File: src/rtl/fp_pkg.sv
// rtl/fp_pkg.sv - binary32 constants, special-operand codes and the normalize-stage record
package fp_pkg;

  localparam int FP_BIAS    = 127;
  localparam int FP_EXP_W   = 8;
  localparam int FP_MANT_W  = 23;
  localparam int FP_EXP_MAX = 255;
  localparam logic [31:0] FP_QNAN = 32'h7FC00000;

  localparam logic [1:0] SP_NORM = 2'b00;
  localparam logic [1:0] SP_ZERO = 2'b01;
  localparam logic [1:0] SP_INF  = 2'b10;
  localparam logic [1:0] SP_NAN  = 2'b11;

  // One beat after normalization: 24-bit significand plus guard/sticky,
  // signed unbiased-plus-bias exponent, and a flag for pre-shifted subnormals.
  typedef struct packed {
    logic                 sign;
    logic [1:0]           special;
    logic [FP_MANT_W:0]   sig;
    logic                 guard;
    logic                 sticky;
    logic                 tiny;
    logic signed [10:0]   e;
  } s1_t;

  // Signed infinity of the given sign.
  function automatic logic [31:0] fp_inf(input logic s);
    return {s, {FP_EXP_W{1'b1}}, {FP_MANT_W{1'b0}}};
  endfunction

endpackage

File: src/rtl/fp_mul_normalize_if.sv
// rtl/fp_mul_normalize_if.sv - beat interface between mantissa multiplier, normalizer and consumer
interface fp_mul_normalize_if;

  logic        in_val;
  logic        in_ready;
  logic        sign;
  logic [8:0]  exp_sum;
  logic [47:0] mant_prod;
  logic [1:0]  special;

  logic [31:0] res;
  logic        out_val;
  logic        out_ready;
  logic        overflow;
  logic        underflow;
  logic        inexact;

  modport slave (
    input  in_val, sign, exp_sum, mant_prod, special, out_ready,
    output in_ready, res, out_val, overflow, underflow, inexact
  );

  modport master (
    output in_val, sign, exp_sum, mant_prod, special, out_ready,
    input  in_ready, res, out_val, overflow, underflow, inexact
  );

endinterface

File: src/rtl/fp_round_rne.sv
// rtl/fp_round_rne.sv - round-to-nearest-even of a 24-bit significand with guard/sticky
module fp_round_rne (
  input  logic [23:0] sig,
  input  logic        guard,
  input  logic        sticky,
  output logic [23:0] sig_out,
  output logic        carry,
  output logic        inexact
);

  logic        up;
  logic [24:0] sum;

  // Increment on more-than-half, or exactly half with an odd LSB; renormalize on carry-out.
  always_comb begin
    up      = guard & (sticky | sig[0]);
    sum     = {1'b0, sig} + {24'd0, up};
    carry   = sum[24];
    sig_out = carry ? sum[24:1] : sum[23:0];
    inexact = guard | sticky;
  end

endmodule

File: src/rtl/fp_mul_normalize.sv
// rtl/fp_mul_normalize.sv - two-stage normalize/round of the FP multiply product (FP_MUL_SUBNORM_EN: gradual underflow)
module fp_mul_normalize
  import fp_pkg::*;
(
  input logic               clk,
  input logic               reset,
  fp_mul_normalize_if.slave bus
);

  logic        v1_q, v1_d;
  logic        v2_q, v2_d;
  s1_t         s1_q, s1_d;
  s1_t         s1_new;
  logic [31:0] res_q, res_d;
  logic        ov_q, ov_d;
  logic        uf_q, uf_d;
  logic        inx_q, inx_d;

  logic        adv1, adv2;

  logic               n_bit;
  logic [23:0]        sig_nrm;
  logic               guard_nrm;
  logic               sticky_nrm;
  logic signed [10:0] e_nrm;
`ifdef FP_MUL_SUBNORM_EN
  logic signed [10:0] sh_full;
  logic [4:0]         sh;
  logic [24:0]        x_ext;
  logic [24:0]        x_shr;
  logic               lost;
`endif

  logic [23:0]        r_sig;
  logic               r_carry;
  logic               r_inexact;
  logic signed [10:0] e_rnd;

  // Pipeline advance: a stage moves when it is empty or its successor moves.
  always_comb begin
    adv2 = !v2_q | bus.out_ready;
    adv1 = !v1_q | adv2;
  end

  assign bus.in_ready  = adv1;
  assign bus.out_val   = v2_q;
  assign bus.res       = res_q;
  assign bus.overflow  = ov_q;
  assign bus.underflow = uf_q;
  assign bus.inexact   = inx_q;

  // Stage 1: pick the leading one, split into significand/guard/sticky, unbias the exponent.
  always_comb begin
    n_bit      = bus.mant_prod[47];
    sig_nrm    = n_bit ? bus.mant_prod[47:24] : bus.mant_prod[46:23];
    guard_nrm  = n_bit ? bus.mant_prod[23] : bus.mant_prod[22];
    sticky_nrm = n_bit ? (|bus.mant_prod[22:0]) : (|bus.mant_prod[21:0]);
    e_nrm      = {2'b00, bus.exp_sum} - 11'(FP_BIAS) + 11'(n_bit);

    s1_new.sign    = bus.sign;
    s1_new.special = bus.special;
    s1_new.sig     = sig_nrm;
    s1_new.guard   = guard_nrm;
    s1_new.sticky  = sticky_nrm;
    s1_new.tiny    = 1'b0;
    s1_new.e       = e_nrm;

`ifdef FP_MUL_SUBNORM_EN
    // Denormalize so the LSB lands on 2^-149; beyond 25 places everything is sticky.
    sh_full = 11'sd1 - e_nrm;
    sh      = (sh_full > 11'sd25) ? 5'd25 : sh_full[4:0];
    x_ext   = {sig_nrm, guard_nrm};
    x_shr   = x_ext >> sh;
    lost    = |(x_ext & ~({25{1'b1}} << sh));
    if (e_nrm <= 11'sd0) begin
      s1_new.sig    = x_shr[24:1];
      s1_new.guard  = x_shr[0];
      s1_new.sticky = sticky_nrm | lost;
      s1_new.tiny   = 1'b1;
    end
`endif

    v1_d = adv1 ? bus.in_val : v1_q;
    s1_d = (adv1 && bus.in_val) ? s1_new : s1_q;
  end

  fp_round_rne u_round (
    .sig     (s1_q.sig),
    .guard   (s1_q.guard),
    .sticky  (s1_q.sticky),
    .sig_out (r_sig),
    .carry   (r_carry),
    .inexact (r_inexact)
  );

  // Stage 2: apply rounding, range-check the exponent, let specials override everything.
  always_comb begin
    e_rnd = s1_q.e + 11'(r_carry);
    v2_d  = adv2 ? v1_q : v2_q;
    res_d = res_q;
    ov_d  = ov_q;
    uf_d  = uf_q;
    inx_d = inx_q;
    if (adv2 && v1_q) begin
      ov_d  = 1'b0;
      uf_d  = 1'b0;
      inx_d = 1'b0;
      case (s1_q.special)
        SP_ZERO: res_d = {s1_q.sign, 31'h0};
        SP_INF:  res_d = fp_inf(s1_q.sign);
        SP_NAN:  res_d = FP_QNAN;
        default: begin
          if (s1_q.tiny) begin
            // Rounding up into bit 23 turns the subnormal into the smallest normal.
            res_d = {s1_q.sign, 7'd0, r_sig};
            uf_d  = r_inexact;
            inx_d = r_inexact;
          end else if (e_rnd >= $signed(11'(FP_EXP_MAX))) begin
            res_d = fp_inf(s1_q.sign);
            ov_d  = 1'b1;
            inx_d = 1'b1;
          end else if (e_rnd <= 11'sd0) begin
            res_d = {s1_q.sign, 31'h0};
            uf_d  = 1'b1;
            inx_d = 1'b1;
          end else begin
            res_d = {s1_q.sign, e_rnd[7:0], r_sig[22:0]};
            inx_d = r_inexact;
          end
        end
      endcase
    end
  end

  // State registers; reset discards in-flight beats and clears the output.
  always_ff @(posedge clk or posedge reset) begin
    if (reset) begin
      v1_q  <= 1'b0;
      v2_q  <= 1'b0;
      s1_q  <= '0;
      res_q <= 32'h0;
      ov_q  <= 1'b0;
      uf_q  <= 1'b0;
      inx_q <= 1'b0;
    end else begin
      v1_q  <= v1_d;
      v2_q  <= v2_d;
      s1_q  <= s1_d;
      res_q <= res_d;
      ov_q  <= ov_d;
      uf_q  <= uf_d;
      inx_q <= inx_d;
    end
  end

endmodule

File: src/flat_wrapper.sv
// flat-port wrapper written by rule: the top's interface ports become plain ports
module fp_mul_normalize_flat import fp_pkg::*;
  (clk, reset, bus_in_val, bus_sign, bus_exp_sum, bus_mant_prod, bus_special, bus_out_ready, bus_in_ready, bus_res, bus_out_val, bus_overflow, bus_underflow, bus_inexact);
  fp_mul_normalize_if bus_i ();
  input logic clk;
  input logic reset;
  input wire logic [$bits(bus_i.in_val)-1:0] bus_in_val;
  input wire logic [$bits(bus_i.sign)-1:0] bus_sign;
  input wire logic [$bits(bus_i.exp_sum)-1:0] bus_exp_sum;
  input wire logic [$bits(bus_i.mant_prod)-1:0] bus_mant_prod;
  input wire logic [$bits(bus_i.special)-1:0] bus_special;
  input wire logic [$bits(bus_i.out_ready)-1:0] bus_out_ready;
  output wire logic [$bits(bus_i.in_ready)-1:0] bus_in_ready;
  output wire logic [$bits(bus_i.res)-1:0] bus_res;
  output wire logic [$bits(bus_i.out_val)-1:0] bus_out_val;
  output wire logic [$bits(bus_i.overflow)-1:0] bus_overflow;
  output wire logic [$bits(bus_i.underflow)-1:0] bus_underflow;
  output wire logic [$bits(bus_i.inexact)-1:0] bus_inexact;
  assign bus_i.in_val = bus_in_val;
  assign bus_i.sign = bus_sign;
  assign bus_i.exp_sum = bus_exp_sum;
  assign bus_i.mant_prod = bus_mant_prod;
  assign bus_i.special = bus_special;
  assign bus_i.out_ready = bus_out_ready;
  assign bus_in_ready = bus_i.in_ready;
  assign bus_res = bus_i.res;
  assign bus_out_val = bus_i.out_val;
  assign bus_overflow = bus_i.overflow;
  assign bus_underflow = bus_i.underflow;
  assign bus_inexact = bus_i.inexact;
  fp_mul_normalize u_core (.clk(clk), .reset(reset), .bus(bus_i));
endmodule
File: config.mk
export PLATFORM = ihp-sg13g2
export DESIGN_NAME = fp_mul_normalize_flat
export DESIGN_NICKNAME = d
export VERILOG_FILES = /design/src/rtl/fp_pkg.sv /design/src/rtl/fp_mul_normalize_if.sv /design/src/rtl/fp_round_rne.sv /design/src/rtl/fp_mul_normalize.sv /design/src/flat_wrapper.sv
export SDC_FILE = /design/constraint.sdc
export NUM_CORES = 1
export LEC_CHECK = 0
export BUFFER_PORTS_ARGS = -buffer_cell sg13g2_buf_2
export CORE_MARGIN = 20
export CORE_UTILIZATION = 55
export DETAILED_ROUTE_END_ITERATION = 8
export PLACE_DENSITY_LB_ADDON = 0.12
export SYNTH_ARGS = -nofsm -noshare
export SYNTH_HDL_FRONTEND = slang
export SYNTH_SLANG_ARGS = --single-unit
export TNS_END_PERCENT = 5
File: constraint.sdc
create_clock -name clk -period 2.16 [get_ports clk]
set_clock_uncertainty 0.2 [all_clocks]
set_input_delay 0 -clock clk [delete_from_list [all_inputs] [get_ports clk]]
set_output_delay 0 -clock clk [all_outputs]
set_load 0.02 [all_outputs]
File: ihp-sg13g2_excerpts/config.mk
# Some lines of ihp-sg13g2/config.mk
# A value set with ?= is a default, which the design's own settings replace.
export DONT_USE_CELLS += \
sg13g2_lgcp_1 \
sg13g2_sighold \
sg13g2_slgcp_1 \
sg13g2_dfrbp_2
export MIN_ROUTING_LAYER    ?= Metal2
export MAX_ROUTING_LAYER    ?= Metal5
File: ihp-sg13g2_excerpts/tech.lef
# Some lines of ihp-sg13g2/lef/sg13g2_tech.lef
LAYER Metal2
  TYPE ROUTING ;
  DIRECTION VERTICAL ;
  PITCH 0.48 ;
  WIDTH 0.20 ;
END Metal2
LAYER Metal3
  TYPE ROUTING ;
  DIRECTION HORIZONTAL ;
  PITCH 0.42 ;
  WIDTH 0.20 ;
END Metal3
LAYER Metal4
  TYPE ROUTING ;
  DIRECTION VERTICAL ;
  PITCH 0.48 ;
  WIDTH 0.20 ;
END Metal4
LAYER Metal5
  TYPE ROUTING ;
  DIRECTION HORIZONTAL ;
  PITCH 0.42 ;
  WIDTH 0.20 ;
END Metal5
# Some lines of ihp-sg13g2/lef/sg13g2_stdcell.lef
SITE CoreSite
  CLASS CORE ;
  SIZE 0.48 BY 3.78 ;
END CoreSite
File: ihp-sg13g2_excerpts/setRC.tcl
# Some lines of ihp-sg13g2/setRC.tcl
# Resistance in kohm and capacitance in pF, per um of wire. Final timing uses extracted values instead.
set_layer_rc -layer Metal2 -resistance 2.53519E-03 -capacitance 1.69121E-04
set_layer_rc -layer Metal3 -resistance 1.54329E-03 -capacitance 1.82832E-04
set_layer_rc -layer Metal4 -resistance 6.31424E-04 -capacitance 1.66454E-04
set_layer_rc -layer Metal5 -resistance 6.84051E-04 -capacitance 8.57431E-05
set_wire_rc -signal -resistance 2.07259E-03 -capacitance 1.73072E-04
set_wire_rc -clock -resistance 2.48603E-03 -capacitance 1.44812E-04
File: ihp-sg13g2_excerpts/cells.lib
/* Parts of the Liberty data used for synthesis and timing (excerpt, values as in the source).
   Cells: for some kinds of gate, the type with the most instances after synthesis of run 1. Some
   cells of the worst setup path after layout of run 1 are included. Some of that path's arcs have
   their delay table, with only the index points near the path's slews and loads. Where several
   tables fit an arc's edges, the slowest sets its delay; tables that set no delay on this path are
   left out. Other cells, attributes and tables are omitted. */
/* ihp-sg13g2/lib/sg13g2_stdcell_typ_1p20V_25C.lib */
library (sg13g2_stdcell_typ_1p20V_25C) {
  delay_model : table_lookup;
  capacitive_load_unit (1,pf);
  leakage_power_unit : "1pW";
  time_unit : "1ns";
  voltage_unit : "1V";
  nom_temperature : 25;
  nom_voltage : 1.2;
  operating_conditions (sg13g2_stdcell_typ_1p20V_25C) {
    process : 1;
    temperature : 25;
    voltage : 1.2;
  }
  lu_table_template (TIMING_DELAY_7x7ds1) {
    variable_1 : input_net_transition;
    variable_2 : total_output_net_capacitance;
  }
  cell (sg13g2_a21o_1) {
    area : 12.7008;
    pin (X) {
      direction : "output";
      function : "((A1*A2)+B1)";
      max_capacitance : 0.3;
      timing () {
        related_pin : "A1";
        timing_sense : positive_unate;
        timing_type : combinational;
        when : "!B1";
        cell_rise (TIMING_DELAY_7x7ds1) {
          index_1 ("0.0186, 0.0966, 0.174");
          index_2 ("0.001, 0.0234");
          values ( \
            "0.0807687, 0.15146", \
            "0.116643, 0.187459", \
            "0.142067, 0.214006" \
          );
        }
      }
    }
    pin (A1) {
      direction : "input";
      capacitance : 0.00271758;
    }
    pin (A2) {
      direction : "input";
      capacitance : 0.00280734;
    }
    pin (B1) {
      direction : "input";
      capacitance : 0.00263163;
    }
  }
  cell (sg13g2_a21oi_1) {
    area : 9.072;
    cell_leakage_power : 114.477;
    pin (Y) {
      direction : "output";
      function : "!((A1*A2)+B1)";
      max_capacitance : 0.3;
    }
    pin (A1) {
      direction : "input";
      capacitance : 0.00301392;
    }
    pin (A2) {
      direction : "input";
      capacitance : 0.00304949;
    }
    pin (B1) {
      direction : "input";
      capacitance : 0.00287829;
    }
  }
  cell (sg13g2_a221oi_1) {
    area : 14.5152;
    pin (Y) {
      direction : "output";
      function : "!((A1*A2)+(B1*B2)+C1)";
      max_capacitance : 0.3;
      timing () {
        related_pin : "B2";
        timing_sense : negative_unate;
        timing_type : combinational;
        when : "(A1 * !A2 * B1 * !C1)";
        cell_rise (TIMING_DELAY_7x7ds1) {
          index_1 ("0.0186, 0.0966, 0.174");
          index_2 ("0.001, 0.0234");
          values ( \
            "0.107336, 0.3069", \
            "0.136267, 0.33759", \
            "0.157489, 0.364341" \
          );
        }
      }
    }
    pin (A1) {
      direction : "input";
      capacitance : 0.00296655;
    }
    pin (A2) {
      direction : "input";
      capacitance : 0.00300247;
    }
    pin (B1) {
      direction : "input";
      capacitance : 0.00292453;
    }
    pin (B2) {
      direction : "input";
      capacitance : 0.00302059;
    }
    pin (C1) {
      direction : "input";
      capacitance : 0.0028559;
    }
  }
  cell (sg13g2_buf_1) {
    area : 7.2576;
    pin (X) {
      direction : "output";
      function : "A";
      max_capacitance : 0.3;
      timing () {
        related_pin : "A";
        timing_sense : positive_unate;
        timing_type : combinational;
        cell_rise (TIMING_DELAY_7x7ds1) {
          index_1 ("0.0186, 0.0966, 0.174, 0.3294");
          index_2 ("0.0234, 0.039");
          values ( \
            "0.115315, 0.158891", \
            "0.149228, 0.192875", \
            "0.170779, 0.214343", \
            "0.202704, 0.246186" \
          );
        }
      }
    }
    pin (A) {
      direction : "input";
      capacitance : 0.00226339;
    }
  }
  cell (sg13g2_dfrbpq_1) {
    area : 48.9888;
    cell_leakage_power : 510.516;
    pin (Q) {
      direction : "output";
      function : "IQ";
      max_capacitance : 0.3;
      timing () {
        related_pin : "CLK";
        timing_sense : non_unate;
        timing_type : rising_edge;
        cell_rise (TIMING_DELAY_7x7ds1) {
          index_1 ("0.0186, 0.0966");
          index_2 ("0.0234, 0.039, 0.0648");
          values ( \
            "0.221556, 0.264872, 0.336742", \
            "0.259702, 0.303134, 0.374646" \
          );
        }
      }
    }
    pin (CLK) {
      direction : "input";
      capacitance : 0.00276968;
    }
    pin (D) {
      direction : "input";
      capacitance : 0.00141962;
    }
    pin (RESET_B) {
      direction : "input";
      capacitance : 0.00508666;
    }
    ff (IQ,IQN) {
      clear : "RESET_B'";
      clocked_on : "CLK";
      next_state : "D";
    }
  }
  cell (sg13g2_nand2_1) {
    area : 7.2576;
    cell_leakage_power : 81.2456;
    pin (Y) {
      direction : "output";
      function : "!(A*B)";
      max_capacitance : 0.3;
    }
    pin (A) {
      direction : "input";
      capacitance : 0.00288593;
    }
    pin (B) {
      direction : "input";
      capacitance : 0.00297812;
    }
  }
  cell (sg13g2_nand2_2) {
    area : 10.8864;
    pin (Y) {
      direction : "output";
      function : "!(A*B)";
      max_capacitance : 0.6;
      timing () {
        related_pin : "B";
        timing_sense : negative_unate;
        timing_type : combinational;
        cell_fall (TIMING_DELAY_7x7ds1) {
          index_1 ("0.174, 0.3294");
          index_2 ("0.001, 0.0468");
          values ( \
            "0.0707263, 0.201703", \
            "0.0874377, 0.253501" \
          );
        }
      }
    }
    pin (A) {
      direction : "input";
      capacitance : 0.00559162;
    }
    pin (B) {
      direction : "input";
      capacitance : 0.00571313;
    }
  }
  cell (sg13g2_nand3_1) {
    area : 9.072;
    pin (Y) {
      direction : "output";
      function : "!(A*B*C)";
      max_capacitance : 0.3;
      timing () {
        related_pin : "A";
        timing_sense : negative_unate;
        timing_type : combinational;
        cell_fall (TIMING_DELAY_7x7ds1) {
          index_1 ("0.0186, 0.0966, 0.174, 0.3294");
          index_2 ("0.0234, 0.039");
          values ( \
            "0.180243, 0.273306", \
            "0.217081, 0.310674", \
            "0.252329, 0.347774", \
            "0.311207, 0.416124" \
          );
        }
      }
    }
    pin (A) {
      direction : "input";
      capacitance : 0.00287977;
    }
    pin (B) {
      direction : "input";
      capacitance : 0.00300949;
    }
    pin (C) {
      direction : "input";
      capacitance : 0.00297917;
    }
  }
  cell (sg13g2_nor4_2) {
    area : 21.7728;
    pin (Y) {
      direction : "output";
      function : "!(A+B+C+D)";
      max_capacitance : 0.6;
      timing () {
        related_pin : "A";
        timing_sense : negative_unate;
        timing_type : combinational;
        cell_rise (TIMING_DELAY_7x7ds1) {
          index_1 ("0.174, 0.3294");
          index_2 ("0.001, 0.0468, 0.078");
          values ( \
            "0.153314, 0.431654, 0.616906", \
            "0.175937, 0.465974, 0.651832" \
          );
        }
      }
    }
    pin (A) {
      direction : "input";
      capacitance : 0.00575888;
    }
    pin (B) {
      direction : "input";
      capacitance : 0.00571716;
    }
    pin (C) {
      direction : "input";
      capacitance : 0.00567206;
    }
    pin (D) {
      direction : "input";
      capacitance : 0.00553397;
    }
  }
  cell (sg13g2_o21ai_1) {
    area : 9.072;
    cell_leakage_power : 126.64;
    pin (Y) {
      direction : "output";
      function : "!((A1+A2)*B1)";
      max_capacitance : 0.3;
    }
    pin (A1) {
      direction : "input";
      capacitance : 0.00337155;
    }
    pin (A2) {
      direction : "input";
      capacitance : 0.0033406;
    }
    pin (B1) {
      direction : "input";
      capacitance : 0.00320963;
    }
  }
}
# Word level (Yosys, flattened, before mapping)
# Cells that the tools add are included.
[word_totals] word_cells=48 inputBits=64 ff_bits=77
[op_classes] bitwise_logic=5 n_eq_ne=3 order_cmp=2 n_reduce_logical=7 addsub=4 n_mux=15
[ops] op="32-bit one-hot mux with 3 select lines" n=1
[ops] op="31-bit two-way mux" n=2
[ops] op="24-bit by 1-bit adder with 25-bit output" n=1
[ops] op="24-bit two-way mux" n=1
[ops] op="23-bit two-way mux" n=1
[ops] op="23-bit OR reduction" n=1
[ops] op="11-bit by 1-bit adder with 11-bit output" n=2
[ops] op="22-bit OR reduction" n=1
[ops] op="11-bit by 9-bit >= comparator with 1-bit output (second input constant)" n=1
[ops] op="11-bit by 1-bit <= comparator with 1-bit output (second input constant)" n=1
[ops] op="1-bit two-way mux" n=10
[ops] op="9-bit by 7-bit subtractor with 10-bit output (second input constant)" n=1
[ops] op="2-bit == test (second input constant)" n=2
[ops] op="1-bit OR" n=4
[ops] op="3-bit OR reduction" n=1
[ops] op="2-bit by 1-bit == test with 1-bit output (second input constant)" n=1
[ops] op="1-bit logical AND" n=2
[ops] op="1-bit zero test" n=2
[ops] op="1-bit bitwise AND" n=1

# Depth between registers and ports, before layout
# Gate-level depths: netlist of run 1.
[depth] word_depth=8 depth_mapped=9 mapped_depth_nobuf=5

# Modules after synthesis
# Synthesis of run 1 repeated with hierarchy kept, for this count alone.
[unflattened] hier_cells=455 area_unflattened_um2=7393.3
[modules_own_cells] module="fp_mul_normalize" area_per_inst_um2=6560.5 cells_each=379 n_inst=1 seq_area_each_um2=3723.1
[modules_own_cells] module="fp_round_rne" area_per_inst_um2=832.8 cells_each=76 n_inst=1 seq_area_each_um2=0.0

# Worst setup path after synthesis of run 1
# No wires, ideal clock.
[synth_timing] path_kind="reg-to-reg" from="reg u_core.s1_q[13] in the netlist's numbering" to="reg u_core.res_q[17], in the netlist u_core.bus.res[17]" setup_ns=0.119 t_required_ns=1.841 path_stages_with_launch=9 arrival_ns=1.231 period_less_slack_ns=1.550 path_slack_ns=0.610 path_cell_list="dfrbpq_1 > nand4_1 > buf_1 > or4_1 > o21ai_1 > a221oi_1 > buf_4 > buf_16 > a21o_1"
[synth_between] elab_chain_len=7 word_cells_on_any_way=9
[synth_rtl] item="from (decl)" line="fp_mul_normalize.sv:12" rtl="s1_t s1_q, s1_d;"
[synth_rtl] item="from (signal assigned)" line="fp_mul_normalize.sv:140" rtl="s1_q <= '0;"
[synth_rtl] item="from (signal assigned)" line="fp_mul_normalize.sv:148" rtl="s1_q <= s1_d;"
[synth_rtl] item="1-bit bitwise AND (*)" line="fp_round_rne.sv:16" rtl="up = guard & (sticky | sig[0]);"
[synth_rtl] item="24-bit by 1-bit adder with 25-bit output (*)" line="fp_round_rne.sv:17" rtl="sum = {1'b0, sig} + {24'd0, up};"
[synth_rtl] item="11-bit by 1-bit adder with 11-bit output" line="fp_mul_normalize.sv:98" rtl="e_rnd = s1_q.e + 11'(r_carry);"
[synth_rtl] item="11-bit by 1-bit <= comparator with 1-bit output" line="fp_mul_normalize.sv:122" rtl="end else if (e_rnd <= 11'sd0) begin"
[synth_rtl] item="31-bit two-way mux" line="fp_mul_normalize.sv:122"
[synth_rtl] item="31-bit two-way mux (*)" line="fp_mul_normalize.sv:118" rtl="end else if (e_rnd >= $signed(11'(FP_EXP_MAX))) begin"
[synth_rtl] item="32-bit one-hot mux with 3 select lines (*)" line="fp_mul_normalize.sv:108" rtl="case (s1_q.special)"
[synth_rtl] item="to (signal assigned)" line="fp_mul_normalize.sv:149" rtl="res_q <= res_d;"
[synth_rtl] item="to (decl)" line="fp_mul_normalize.sv:14" rtl="logic [31:0] res_q, res_d;"
# Mark *: on every way between the ends. The rest lies on a longest branch, timed or not.
# A chain may end at the register's enable or synchronous reset.

# Final worst setup path of run 1
[layout_timing] from="reg u_core.s1_q[18] in the netlist's numbering" to="reg u_core.res_q[2], in the netlist u_core.bus.res[2]"
[layout_between] elab_chain_len=6 word_cells_on_any_way=8
[layout_rtl] item="24-bit by 1-bit adder with 25-bit output (*)" line="fp_round_rne.sv:17"
[layout_rtl] item="11-bit by 1-bit adder with 11-bit output" line="fp_mul_normalize.sv:98"
[layout_rtl] item="11-bit by 1-bit <= comparator with 1-bit output" line="fp_mul_normalize.sv:122"
[layout_rtl] item="31-bit two-way mux" line="fp_mul_normalize.sv:122"
[layout_rtl] item="31-bit two-way mux (*)" line="fp_mul_normalize.sv:118"
[layout_rtl] item="32-bit one-hot mux with 3 select lines (*)" line="fp_mul_normalize.sv:108"
# Marks and branches as above.

# Cells and area after synthesis of run 1, for the excerpt's cell types
[synth_cells_by_type] lib_cell="dfrbpq_1" n=76 total_area_um2=3723.1
[synth_cells_by_type] lib_cell="nand2_1" n=43 total_area_um2=312.1
[synth_cells_by_type] lib_cell="o21ai_1" n=34 total_area_um2=308.4
[synth_cells_by_type] lib_cell="a21oi_1" n=32 total_area_um2=290.3
[synth_cells_by_type] lib_cell="a21o_1" n=25 total_area_um2=317.5
[synth_cells_by_type] lib_cell="buf_1" n=25 total_area_um2=181.4
[synth_cells_by_type] lib_cell="nand3_1" n=13 total_area_um2=117.9
[synth_cells_by_type] lib_cell="a221oi_1" n=7 total_area_um2=101.6
[synth_cells_by_type] lib_cell="nor4_2" n=3 total_area_um2=65.3
[synth_cells_by_type] lib_cell="nand2_2" n=1 total_area_um2=10.9
[synth_cells_by_type] lib_cell="types not in the excerpt (22)" n=202 total_area_um2=2235.3
[synth_cells_by_type] lib_cell="all cells" n=461 total_area_um2=7664.0

# Cell delays on the worst setup path of the routed design of run 1
# Loads are pin plus wire capacitance. Wire resistance can move a delay away from a plain table lookup.
[layout_path_start] path_kind="reg-to-reg" launch_clk_at_ns=0.3316
[layout_arcs] lib_cell="dfrbpq_1" arc="CLK to Q" edge_in_out="rise to rise" input_wire_delay_ns=0.0000 input_slew_ns=0.0326 load_cap_pF=0.0241 cell_delay_ns=0.2302 out_arrival_ns=0.5618
[layout_arcs] lib_cell="nand3_1" arc="A to Y" edge_in_out="rise to fall" input_wire_delay_ns=0.0002 input_slew_ns=0.1037 load_cap_pF=0.0335 cell_delay_ns=0.2804 out_arrival_ns=0.8424
[layout_arcs] lib_cell="nor4_2" arc="A to Y" edge_in_out="fall to rise" input_wire_delay_ns=0.0007 input_slew_ns=0.2908 load_cap_pF=0.0183 cell_delay_ns=0.2785 out_arrival_ns=1.1216
[layout_arcs] lib_cell="nand2_2" arc="B to Y" edge_in_out="rise to fall" input_wire_delay_ns=0.0001 input_slew_ns=0.2187 load_cap_pF=0.0130 cell_delay_ns=0.1126 out_arrival_ns=1.2343
[layout_arcs] lib_cell="a221oi_1" arc="B2 to Y" edge_in_out="fall to rise" input_wire_delay_ns=0.0001 input_slew_ns=0.0877 load_cap_pF=0.0116 cell_delay_ns=0.2283 out_arrival_ns=1.4627
[layout_arcs] lib_cell="buf_1" arc="A to X" edge_in_out="rise to rise" input_wire_delay_ns=0.0001 input_slew_ns=0.2066 load_cap_pF=0.0253 cell_delay_ns=0.1826 out_arrival_ns=1.6455
[layout_arcs] lib_cell="buf_1" arc="A to X" edge_in_out="rise to rise" input_wire_delay_ns=0.0002 input_slew_ns=0.1102 load_cap_pF=0.0348 cell_delay_ns=0.1846 out_arrival_ns=1.8303
[layout_arcs] lib_cell="a21o_1" arc="A1 to X" edge_in_out="rise to rise" input_wire_delay_ns=0.0004 input_slew_ns=0.1478 load_cap_pF=0.0027 cell_delay_ns=0.1388 out_arrival_ns=1.9695
[layout_path_end] arrival_ns=1.9696 t_required_ns=2.1799 path_slack_ns=0.2103

==> results of run 1 <==
==> kinds of logic after synthesis <==
kind of cell	count (synthesis)
AOI/OAI and AO/OA	100
xor gates and xnor gates	36
buffers and inverters	57
DFF	76
muxes	12
and+or+nand+nor	180
==> critical path, stage by stage, from the launching register on <==
cell and delay, ps:
sg13g2_dfrbpq_1 230, sg13g2_nand3_1 280, sg13g2_nor4_2 280, sg13g2_nand2_2 110, sg13g2_a221oi_1 230, sg13g2_buf_1 180, sg13g2_buf_1 180, sg13g2_a21o_1 140
==> what timing repair did <==
action / in CTS / in global routing
endpoints found under the setup margin: 0 / 1
hold endpoints to repair: 69 / 0
hold buffers: 73 / 0
==> placed cells by master, fill, tap and decap left out, types with 3 or more instances in the layout <==
cell,n
sg13g2_a21oi_1,32
sg13g2_xor2_1,12
sg13g2_nand3_1,13
sg13g2_nand4_1,19
sg13g2_nand2_1,43
sg13g2_and2_1,29
sg13g2_dfrbpq_1,76
sg13g2_inv_1,27
sg13g2_or3_1,4
sg13g2_nor4_2,3
sg13g2_buf_2,102
sg13g2_a221oi_1,7
sg13g2_nor2_1,14
sg13g2_nand2b_1,4
sg13g2_and3_1,3
sg13g2_a21o_1,25
sg13g2_mux2_1,12
sg13g2_buf_1,39
sg13g2_xnor2_1,24
sg13g2_nor3_1,10
sg13g2_dlygate4sd3_1,72
sg13g2_nor2b_1,20
sg13g2_nor4_1,11
sg13g2_buf_8,16
sg13g2_o21ai_1,34
==> routing by layer <==
| layer | vias up | track usage, % | wire length [um] |
|---|---|---|---|
| Metal1 | 2048 | - | - |
| Metal2 | 1782 | 23.4 | 8710 |
| Metal3 | 104 | 15.7 | 7700 |
| Metal4 | 0 | 0.167 | 596 |
| Metal5 | - | 0 | 0 |
==> final cells by class <==
type | instances | area (um^2)
clock buffer | 17 | 392
sequential | 76 | 3720
inverter | 23 | 125
timing repair buffer | 213 | 2380
multi-input combinational | 328 | 3460
fill | 572 | 3230
clock inverter | 4 | 21.8
==> worst paths after layout <==
kind | startpoint | slack (ps) | to
max in group asynchronous | reset | 960 | u_core.s1_q[5]
min | bus_special[0] | 30 | u_core.s1_q[38]
min in group asynchronous | reset | 300 | u_core.s1_q[40]
min reg2reg | u_core.bus.inexact | 90 | u_core.bus.inexact
max | u_core.s1_q[18] | 210 | u_core.bus.res[2]
max reg2reg | u_core.s1_q[18] | 210 | u_core.bus.res[2]
==> state kept, by name, indices dropped and copies added (netlist names) <==
signal / count
u_core.v1_q: 1
u_core.bus.out_val: 1
u_core.bus.overflow: 1
u_core.bus.underflow: 1
u_core.s1_q: 39
u_core.bus.inexact: 1
u_core.bus.res: 32
==> stage by stage <==
stage                     cell area (um^2)  cells  power [W]
after floorplan                       7660    461    0.00264
after global routing                 10100    661    0.00401
after global placement                8520    568    0.00283
final                                10100    661    0.00386
after detailed placement              8520    568    0.00285
after CTS                            10100    662    0.00387
==> power by group through the flow <==
stage	Combinational [W]	Clock [W]	Sequential, W
floorplan	0.000321	0	0.00232
global placement	0.000545	0	0.00228
detailed placement	0.000554	0	0.00229
CTS	0.000645	0.000949	0.00228
global route	0.000710	0.00100	0.00230
finish	0.000646	0.000937	0.00228
==> run_summary.xml, run 1 <==
<?xml version="1.0" encoding="UTF-8"?>
<metrics>
  <group name="layout">
    <metric name="antenna_cells_inserted" unit="">0</metric>
    <metric name="post_route_cells_drive_above_1_share" unit="%">18.8</metric>
    <metric name="final_core_util" unit="%">75.8</metric>
    <metric name="finish.net_count" unit="">723</metric>
    <metric name="area.growth.synth_to_final" unit="%">31.9</metric>
  </group>
  <group name="worst_setup_path">
    <metric name="path_max_fanout" unit="">8</metric>
    <metric name="crit_path_start_kind" unit="">register</metric>
    <metric name="endpoint_kind" unit="">register</metric>
    <metric name="crit_arrival" unit="ps">1970</metric>
    <metric name="worstSetupPathType" unit="">register to register</metric>
    <metric name="r2r.worst_path.cells" unit="">7</metric>
    <metric name="worst-endpoint-required" unit="ps">2180</metric>
  </group>
  <group name="synthesis">
    <metric name="netlist_top_cells_count" unit="">76 x sg13g2_dfrbpq_1, 43 x sg13g2_nand2_1, 34 x sg13g2_o21ai_1</metric>
    <metric name="mappedNetlistArea" unit="mm^2">0.00766</metric>
    <metric name="synth_seq_cells" unit="">76</metric>
    <metric name="synth_mux_area_share" unit="%">2.84</metric>
    <metric name="synthDominantCellAreaShare" unit="%">48.6</metric>
    <metric name="synth_cell_type_count" unit="">32</metric>
    <metric name="synth_compound_area_share" unit="%">13.6</metric>
    <metric name="syn_inst" unit="">461</metric>
    <metric name="synthesized_net_count" unit="">525</metric>
    <metric name="post_synth_and_or_nand_nor_area_fraction" unit="%">21.9</metric>
    <metric name="netlist_top_cells_area" unit="">sg13g2_dfrbpq_1 49%, sg13g2_xnor2_1 4.5%, sg13g2_a21o_1 4.1%</metric>
    <metric name="synthFlopType" unit="">sg13g2_dfrbpq_1</metric>
    <metric name="dominant_combinational_cell_family_by_area_after_synthesis" unit="">simple AND/OR/NAND/NOR gates</metric>
    <metric name="ys_seq_area_share" unit="%">48.6</metric>
    <metric name="synth_top_area_cell" unit="">sg13g2_dfrbpq_1</metric>
    <metric name="yosysMostFrequentCell" unit="">sg13g2_dfrbpq_1</metric>
    <metric name="yosys.area_share.xor_xnor" unit="%">6.82</metric>
    <metric name="synthesis.yosys.warnings" unit="">1</metric>
    <metric name="syn_area_per_cell" unit="um^2">16.6</metric>
  </group>
  <group name="cts">
    <metric name="cts_tree" unit="">built</metric>
    <metric name="cts_made_buffers" unit="">17</metric>
    <metric name="postCtsSetupBuffers" unit="">0</metric>
    <metric name="clkLatencyLatePin" unit="ps">340</metric>
    <metric name="postCtsResizedCells" unit="">0</metric>
    <metric name="maximum_buffer_depth_of_the_clock_tree" unit="">2</metric>
    <metric name="cts_sinks" unit="">76</metric>
    <metric name="clk_transition_reported_paths" unit="ps">30</metric>
    <metric name="htreeDepth" unit="">4</metric>
    <metric name="root_buffer" unit="">sg13g2_buf_4</metric>
  </group>
  <group name="placement">
    <metric name="io_buffers" unit="">100</metric>
    <metric name="pre_cts_ws" unit="ps">263</metric>
    <metric name="globalplace.congestion" unit="">0.611</metric>
    <metric name="detailedPlacementHpwl" unit="mm">12.1</metric>
  </group>
  <group name="hold_path">
    <metric name="path_type_of_the_worst_min_delay_path" unit="">primary input to register</metric>
    <metric name="whs_path_depth" unit="">3</metric>
  </group>
  <group name="timing">
    <metric name="max-slew-margin-rel" unit="%">85.9</metric>
    <metric name="period_minus_slack" unit="ps">1950</metric>
    <metric name="clock.fmax" unit="MHz">513</metric>
    <metric name="timing.final.crit_share" unit="%">90.3</metric>
    <metric name="report.final.setup_viol" unit="">0</metric>
    <metric name="timing_worst_slew_pin_value" unit="ps">353</metric>
    <metric name="timing.final.ws_setup" unit="ps">210</metric>
    <metric name="setup_repair_after_global_routing_missed_its_margin" unit="">no</metric>
    <metric name="timing_hold_violations_final" unit="">0</metric>
    <metric name="holdWs" unit="ps">26.8</metric>
    <metric name="tns" unit="ps">0</metric>
    <metric name="drv_fanout" unit="">1</metric>
    <metric name="slew_violations" unit="">0</metric>
  </group>
  <group name="power">
    <metric name="internal_power" unit="W">0.00305</metric>
    <metric name="comb_power_share" unit="%">16.7</metric>
    <metric name="clkPwrFrac" unit="%">24.3</metric>
    <metric name="power.switching_fraction" unit="%">21.0</metric>
    <metric name="power_per_cell_area" unit="mW/mm^2">382</metric>
    <metric name="p_sw" unit="W">0.000810</metric>
    <metric name="vdd.ir_drop.worst" unit="V">0.0116</metric>
    <metric name="seq_power_share" unit="%">59.0</metric>
    <metric name="leakage_power" unit="nW">285</metric>
  </group>
  <group name="global_routing">
    <metric name="grt_antenna_before_repair" unit="">0</metric>
    <metric name="grt_usage" unit="%">9.62</metric>
    <metric name="wire_length_of_the_first_global_routing_pass" unit="mm">26.9</metric>
    <metric name="grt-ovfl-total" unit="">0</metric>
    <metric name="grt_start_max_net_pins" unit="">17</metric>
    <metric name="number_of_global_route_vias_before_repair" unit="">4191</metric>
  </group>
  <group name="floorplan">
    <metric name="start_util" unit="%">57.5</metric>
    <metric name="fp.coreArea" unit="mm^2">0.0133</metric>
    <metric name="floorplan.die_area" unit="mm^2">0.0250</metric>
    <metric name="die_width" unit="um">158</metric>
    <metric name="ioPinCount" unit="">101</metric>
    <metric name="floorplan.rows" unit="">30</metric>
    <metric name="die_y" unit="um">158</metric>
    <metric name="tapCellCount" unit="">0</metric>
  </group>
  <group name="drt">
    <metric name="detailroute.via_count" unit="">3934</metric>
    <metric name="routed_wirelength" unit="mm">17.0</metric>
    <metric name="drc_errors" unit="">0</metric>
    <metric name="drt_iter0_markers" unit="">183</metric>
    <metric name="drt_pre_antenna_iters" unit="">4</metric>
    <metric name="detail_routed_net_length_per_standard_cell" unit="um">25.7</metric>
    <metric name="vias_per_cell" unit="">5.95</metric>
    <metric name="ant_nets" unit="">0</metric>
  </group>
  <group name="run">
    <metric name="cap_violations" unit="">0</metric>
  </group>
  <group name="status">
    <metric name="run_status" unit="">complete, but fails checks</metric>
    <metric name="failing_checks" unit="">fanout limit</metric>
  </group>
</metrics>
No activity file was read; power rests on OpenSTA's default activity.
==> inputs of run 2 (changes only) <==
CORE_UTILIZATION = 50   (was 55)
clock period = 1.6 ns   (was 2.16 ns; I/O delays follow)
==> run 2 against run 1 <==
The run still ends with fanout limit unresolved. Routed wire length increased by 6.1%. Flip-flop and latch count stayed put. Utilization shrank 3.1 points. Critical path depth increased by 2. Largest power group unchanged. Cell area grew 7.3%. First-iteration DRC count increased by 23%.
==> run_summary.xml, run 2 (same netlist as run 1, synthesis figures left out) <==
<?xml version="1.0" encoding="UTF-8"?>
<metrics>
  <group name="status">
    <metric name="run_status" unit="">complete, but fails checks</metric>
    <metric name="failing_checks" unit="">fanout limit</metric>
  </group>
  <group name="placement">
    <metric name="io_buffers" unit="">100</metric>
    <metric name="numPlacedInstances" unit="">643</metric>
    <metric name="globalplace.congestion" unit="">0.627</metric>
    <metric name="detailedPlacementHpwl" unit="mm">13.3</metric>
  </group>
  <group name="layout">
    <metric name="antenna_cells_inserted" unit="">0</metric>
    <metric name="finish.net_count" unit="">806</metric>
    <metric name="final_common_cell" unit="">sg13g2_buf_2</metric>
    <metric name="largest_register_ffs" unit="">39</metric>
    <metric name="fin_cells" unit="">744</metric>
    <metric name="area.growth.synth_to_final" unit="%">41.4</metric>
    <metric name="largest_register" unit="">u_core.s1_q</metric>
    <metric name="final_cell_mix" unit="">111 x sg13g2_buf_2, 108 x sg13g2_buf_1, 76 x sg13g2_dfrbpq_1, 70 x sg13g2_dlygate4sd3_1, 43 x sg13g2_nand2_1</metric>
    <metric name="post_route_cells_drive_above_1_share" unit="%">19.5</metric>
  </group>
  <group name="timing">
    <metric name="report.final.setup_viol" unit="">0</metric>
    <metric name="max-slew-margin-rel" unit="%">89.2</metric>
    <metric name="period_minus_slack" unit="ps">1590</metric>
    <metric name="timing_worst_slew_pin_value" unit="ps">270</metric>
    <metric name="tns" unit="ps">0</metric>
    <metric name="clock.fmax" unit="MHz">628</metric>
    <metric name="setup_repair_after_global_routing_missed_its_margin" unit="">yes</metric>
    <metric name="timing.final.crit_share" unit="%">99.5</metric>
    <metric name="slew_violations" unit="">0</metric>
    <metric name="timing_hold_violations_final" unit="">0</metric>
    <metric name="drv_fanout" unit="">1</metric>
  </group>
  <group name="power">
    <metric name="vdd.ir_drop.worst" unit="V">0.0156</metric>
    <metric name="power_per_cell_area" unit="mW/mm^2">489</metric>
    <metric name="leakage_power" unit="nW">331</metric>
  </group>
  <group name="floorplan">
    <metric name="start_util" unit="%">51.4</metric>
    <metric name="floorplan.rows" unit="">32</metric>
    <metric name="ioPinCount" unit="">101</metric>
    <metric name="floorplan.die_area" unit="mm^2">0.0268</metric>
    <metric name="tapCellCount" unit="">0</metric>
    <metric name="die_width" unit="um">164</metric>
    <metric name="fp.coreArea" unit="mm^2">0.0149</metric>
    <metric name="die_y" unit="um">164</metric>
  </group>
  <group name="worst_setup_path">
    <metric name="path_max_fanout" unit="">7</metric>
    <metric name="critical-path-top-delay-family" unit="">buffers and inverters</metric>
    <metric name="r2r.worst_path.cells" unit="">9</metric>
    <metric name="worst-endpoint-required" unit="ps">1590</metric>
    <metric name="worstSetupPathType" unit="">register to register</metric>
    <metric name="crit_path_start_kind" unit="">register</metric>
    <metric name="worstPathBufferInverterCount" unit="">4</metric>
    <metric name="cpMaxStageDelayCell" unit="">sg13g2_dfrbpq_1</metric>
    <metric name="crit_arrival" unit="ps">1580</metric>
    <metric name="crit_chain" unit="">nand4_1 &gt; buf_1 &gt; buf_1 &gt; nor4_2 &gt; buf_2 &gt; a21o_1 &gt; nand3_1 &gt; buf_2 &gt; a221oi_1</metric>
    <metric name="slowest_stage_delay_on_critical_path" unit="ps">180</metric>
    <metric name="endpoint_kind" unit="">register</metric>
    <metric name="stages_on_worst_setup_path" unit="">9</metric>
  </group>
  <group name="global_routing">
    <metric name="grt-ovfl-total" unit="">0</metric>
    <metric name="grt_start_max_net_pins" unit="">17</metric>
    <metric name="grt_usage" unit="%">9.15</metric>
    <metric name="grt.metal4_usage" unit="%">0.343</metric>
    <metric name="wire_length_of_the_first_global_routing_pass" unit="mm">27.9</metric>
    <metric name="grt_antenna_before_repair" unit="">0</metric>
    <metric name="number_of_global_route_vias_before_repair" unit="">4321</metric>
    <metric name="global_route.usage.metal2" unit="%">22.4</metric>
    <metric name="use_metal3" unit="%">14.8</metric>
    <metric name="top_usage_layer" unit="">Metal2</metric>
  </group>
  <group name="drt">
    <metric name="drt_iter0_markers" unit="">226</metric>
    <metric name="routed_wirelength" unit="mm">18.0</metric>
    <metric name="drt_pre_antenna_iters" unit="">4</metric>
    <metric name="detail_routed_net_length_per_standard_cell" unit="um">24.2</metric>
    <metric name="vias_per_cell" unit="">5.63</metric>
    <metric name="ant_nets" unit="">0</metric>
    <metric name="drc_errors" unit="">0</metric>
    <metric name="detailroute.via_count" unit="">4191</metric>
  </group>
  <group name="cts">
    <metric name="cts_sinks" unit="">76</metric>
    <metric name="htreeDepth" unit="">4</metric>
    <metric name="root_buffer" unit="">sg13g2_buf_4</metric>
    <metric name="clk_transition_reported_paths" unit="ps">30</metric>
    <metric name="maximum_buffer_depth_of_the_clock_tree" unit="">2</metric>
    <metric name="clkLatencyLatePin" unit="ps">340</metric>
    <metric name="cts_tree" unit="">built</metric>
    <metric name="cts_made_buffers" unit="">17</metric>
  </group>
  <group name="hold_path">
    <metric name="whs_path_depth" unit="">3</metric>
    <metric name="path_type_of_the_worst_min_delay_path" unit="">primary input to register</metric>
  </group>
  <group name="run">
    <metric name="cap_violations" unit="">0</metric>
  </group>
</metrics>
run 2: cell count changes in the layout (fill, tap and decap cells not counted), moves of 2 or more:
cell,before,now
sg13g2_nor4_1,11,8
sg13g2_buf_4,1,3
sg13g2_buf_2,102,111
sg13g2_dlygate4sd3_1,72,70
sg13g2_nor4_2,3,6
sg13g2_buf_1,39,108
sg13g2_buf_8,16,21
run 2: path summary, 6_finish.rpt:
path	startpoint	end	slack [ps]
min in group asynchronous	reset	u_core.s1_q[35]	110
max reg2reg	u_core.s1_q[13]	u_core.bus.res[27]	8
max	u_core.s1_q[13]	u_core.bus.res[27]	8
max in group asynchronous	reset	u_core.s1_q[38]	550
min	bus_special[0]	u_core.s1_q[38]	20
min reg2reg	u_core.s1_q[40]	u_core.bus.res[31]	90
run 2: cell type report:
cell class              instances  area (um^2)
clock buffers                  17          392
clock inverters                 4         21.8
fillers                       724         4080
inverters                      23          127
multi-input cells             328         3490
flip-flops and latches         76         3720
repair buffers                296         3080
run 2: worst reg2reg max path: cells and delay by family (launching register included):
| kind | cells | stage delay [ps] |
|---|---|---|
| flip-flops | 1 | 180 |
| buffers and inverters | 4 | 420 |
| AO/OA/AOI/OAI | 2 | 280 |
| AND/OR/NAND/NOR | 3 | 350 |
run 2: per-stage QoR:
step	area [um^2]	setup slack (ps)	power [W]	hold slack (ps)	utilization, %
2_1_floorplan	7670	49.6	0.00356	-103	-
3_3_place_gp	9080	-174	0.00391	-30.2	60.9
3_5_place_dp	9080	-204	0.00394	-22.6	60.9
4_1_cts	10700	-1.88	0.00531	13.2	71.7
5_1_grt	10800	-87.7	0.00551	9.03	72.6
6_report	10800	7.93	0.00531	22.9	72.6
run 2: routing by layer:
layer,vias to the layer above,share of wire [%],wire length [um]
Metal1,2214,-,-
Metal2,1875,52,9310
Metal5,-,0,0
Metal4,0,3.4,619
Metal3,102,45,8110
run 2: report_power, final:
group          total (W)  switching [W]  internal [W]
sequential       0.00301      0.0000970       0.00292
clock            0.00126       0.000499      0.000761
combinational    0.00103       0.000529      0.000504
total            0.00531        0.00112       0.00418
run 2: what timing repair did:
action | CTS | global route
pin swaps | 7 | 14
gates resized for setup | 6 | 15
cloned | 0 | 0
setup buffers | 4 | 6
endpoints found under the setup margin | 28 | 32
hold endpoints to repair | 64 | 0
hold buffers | 70 | 0
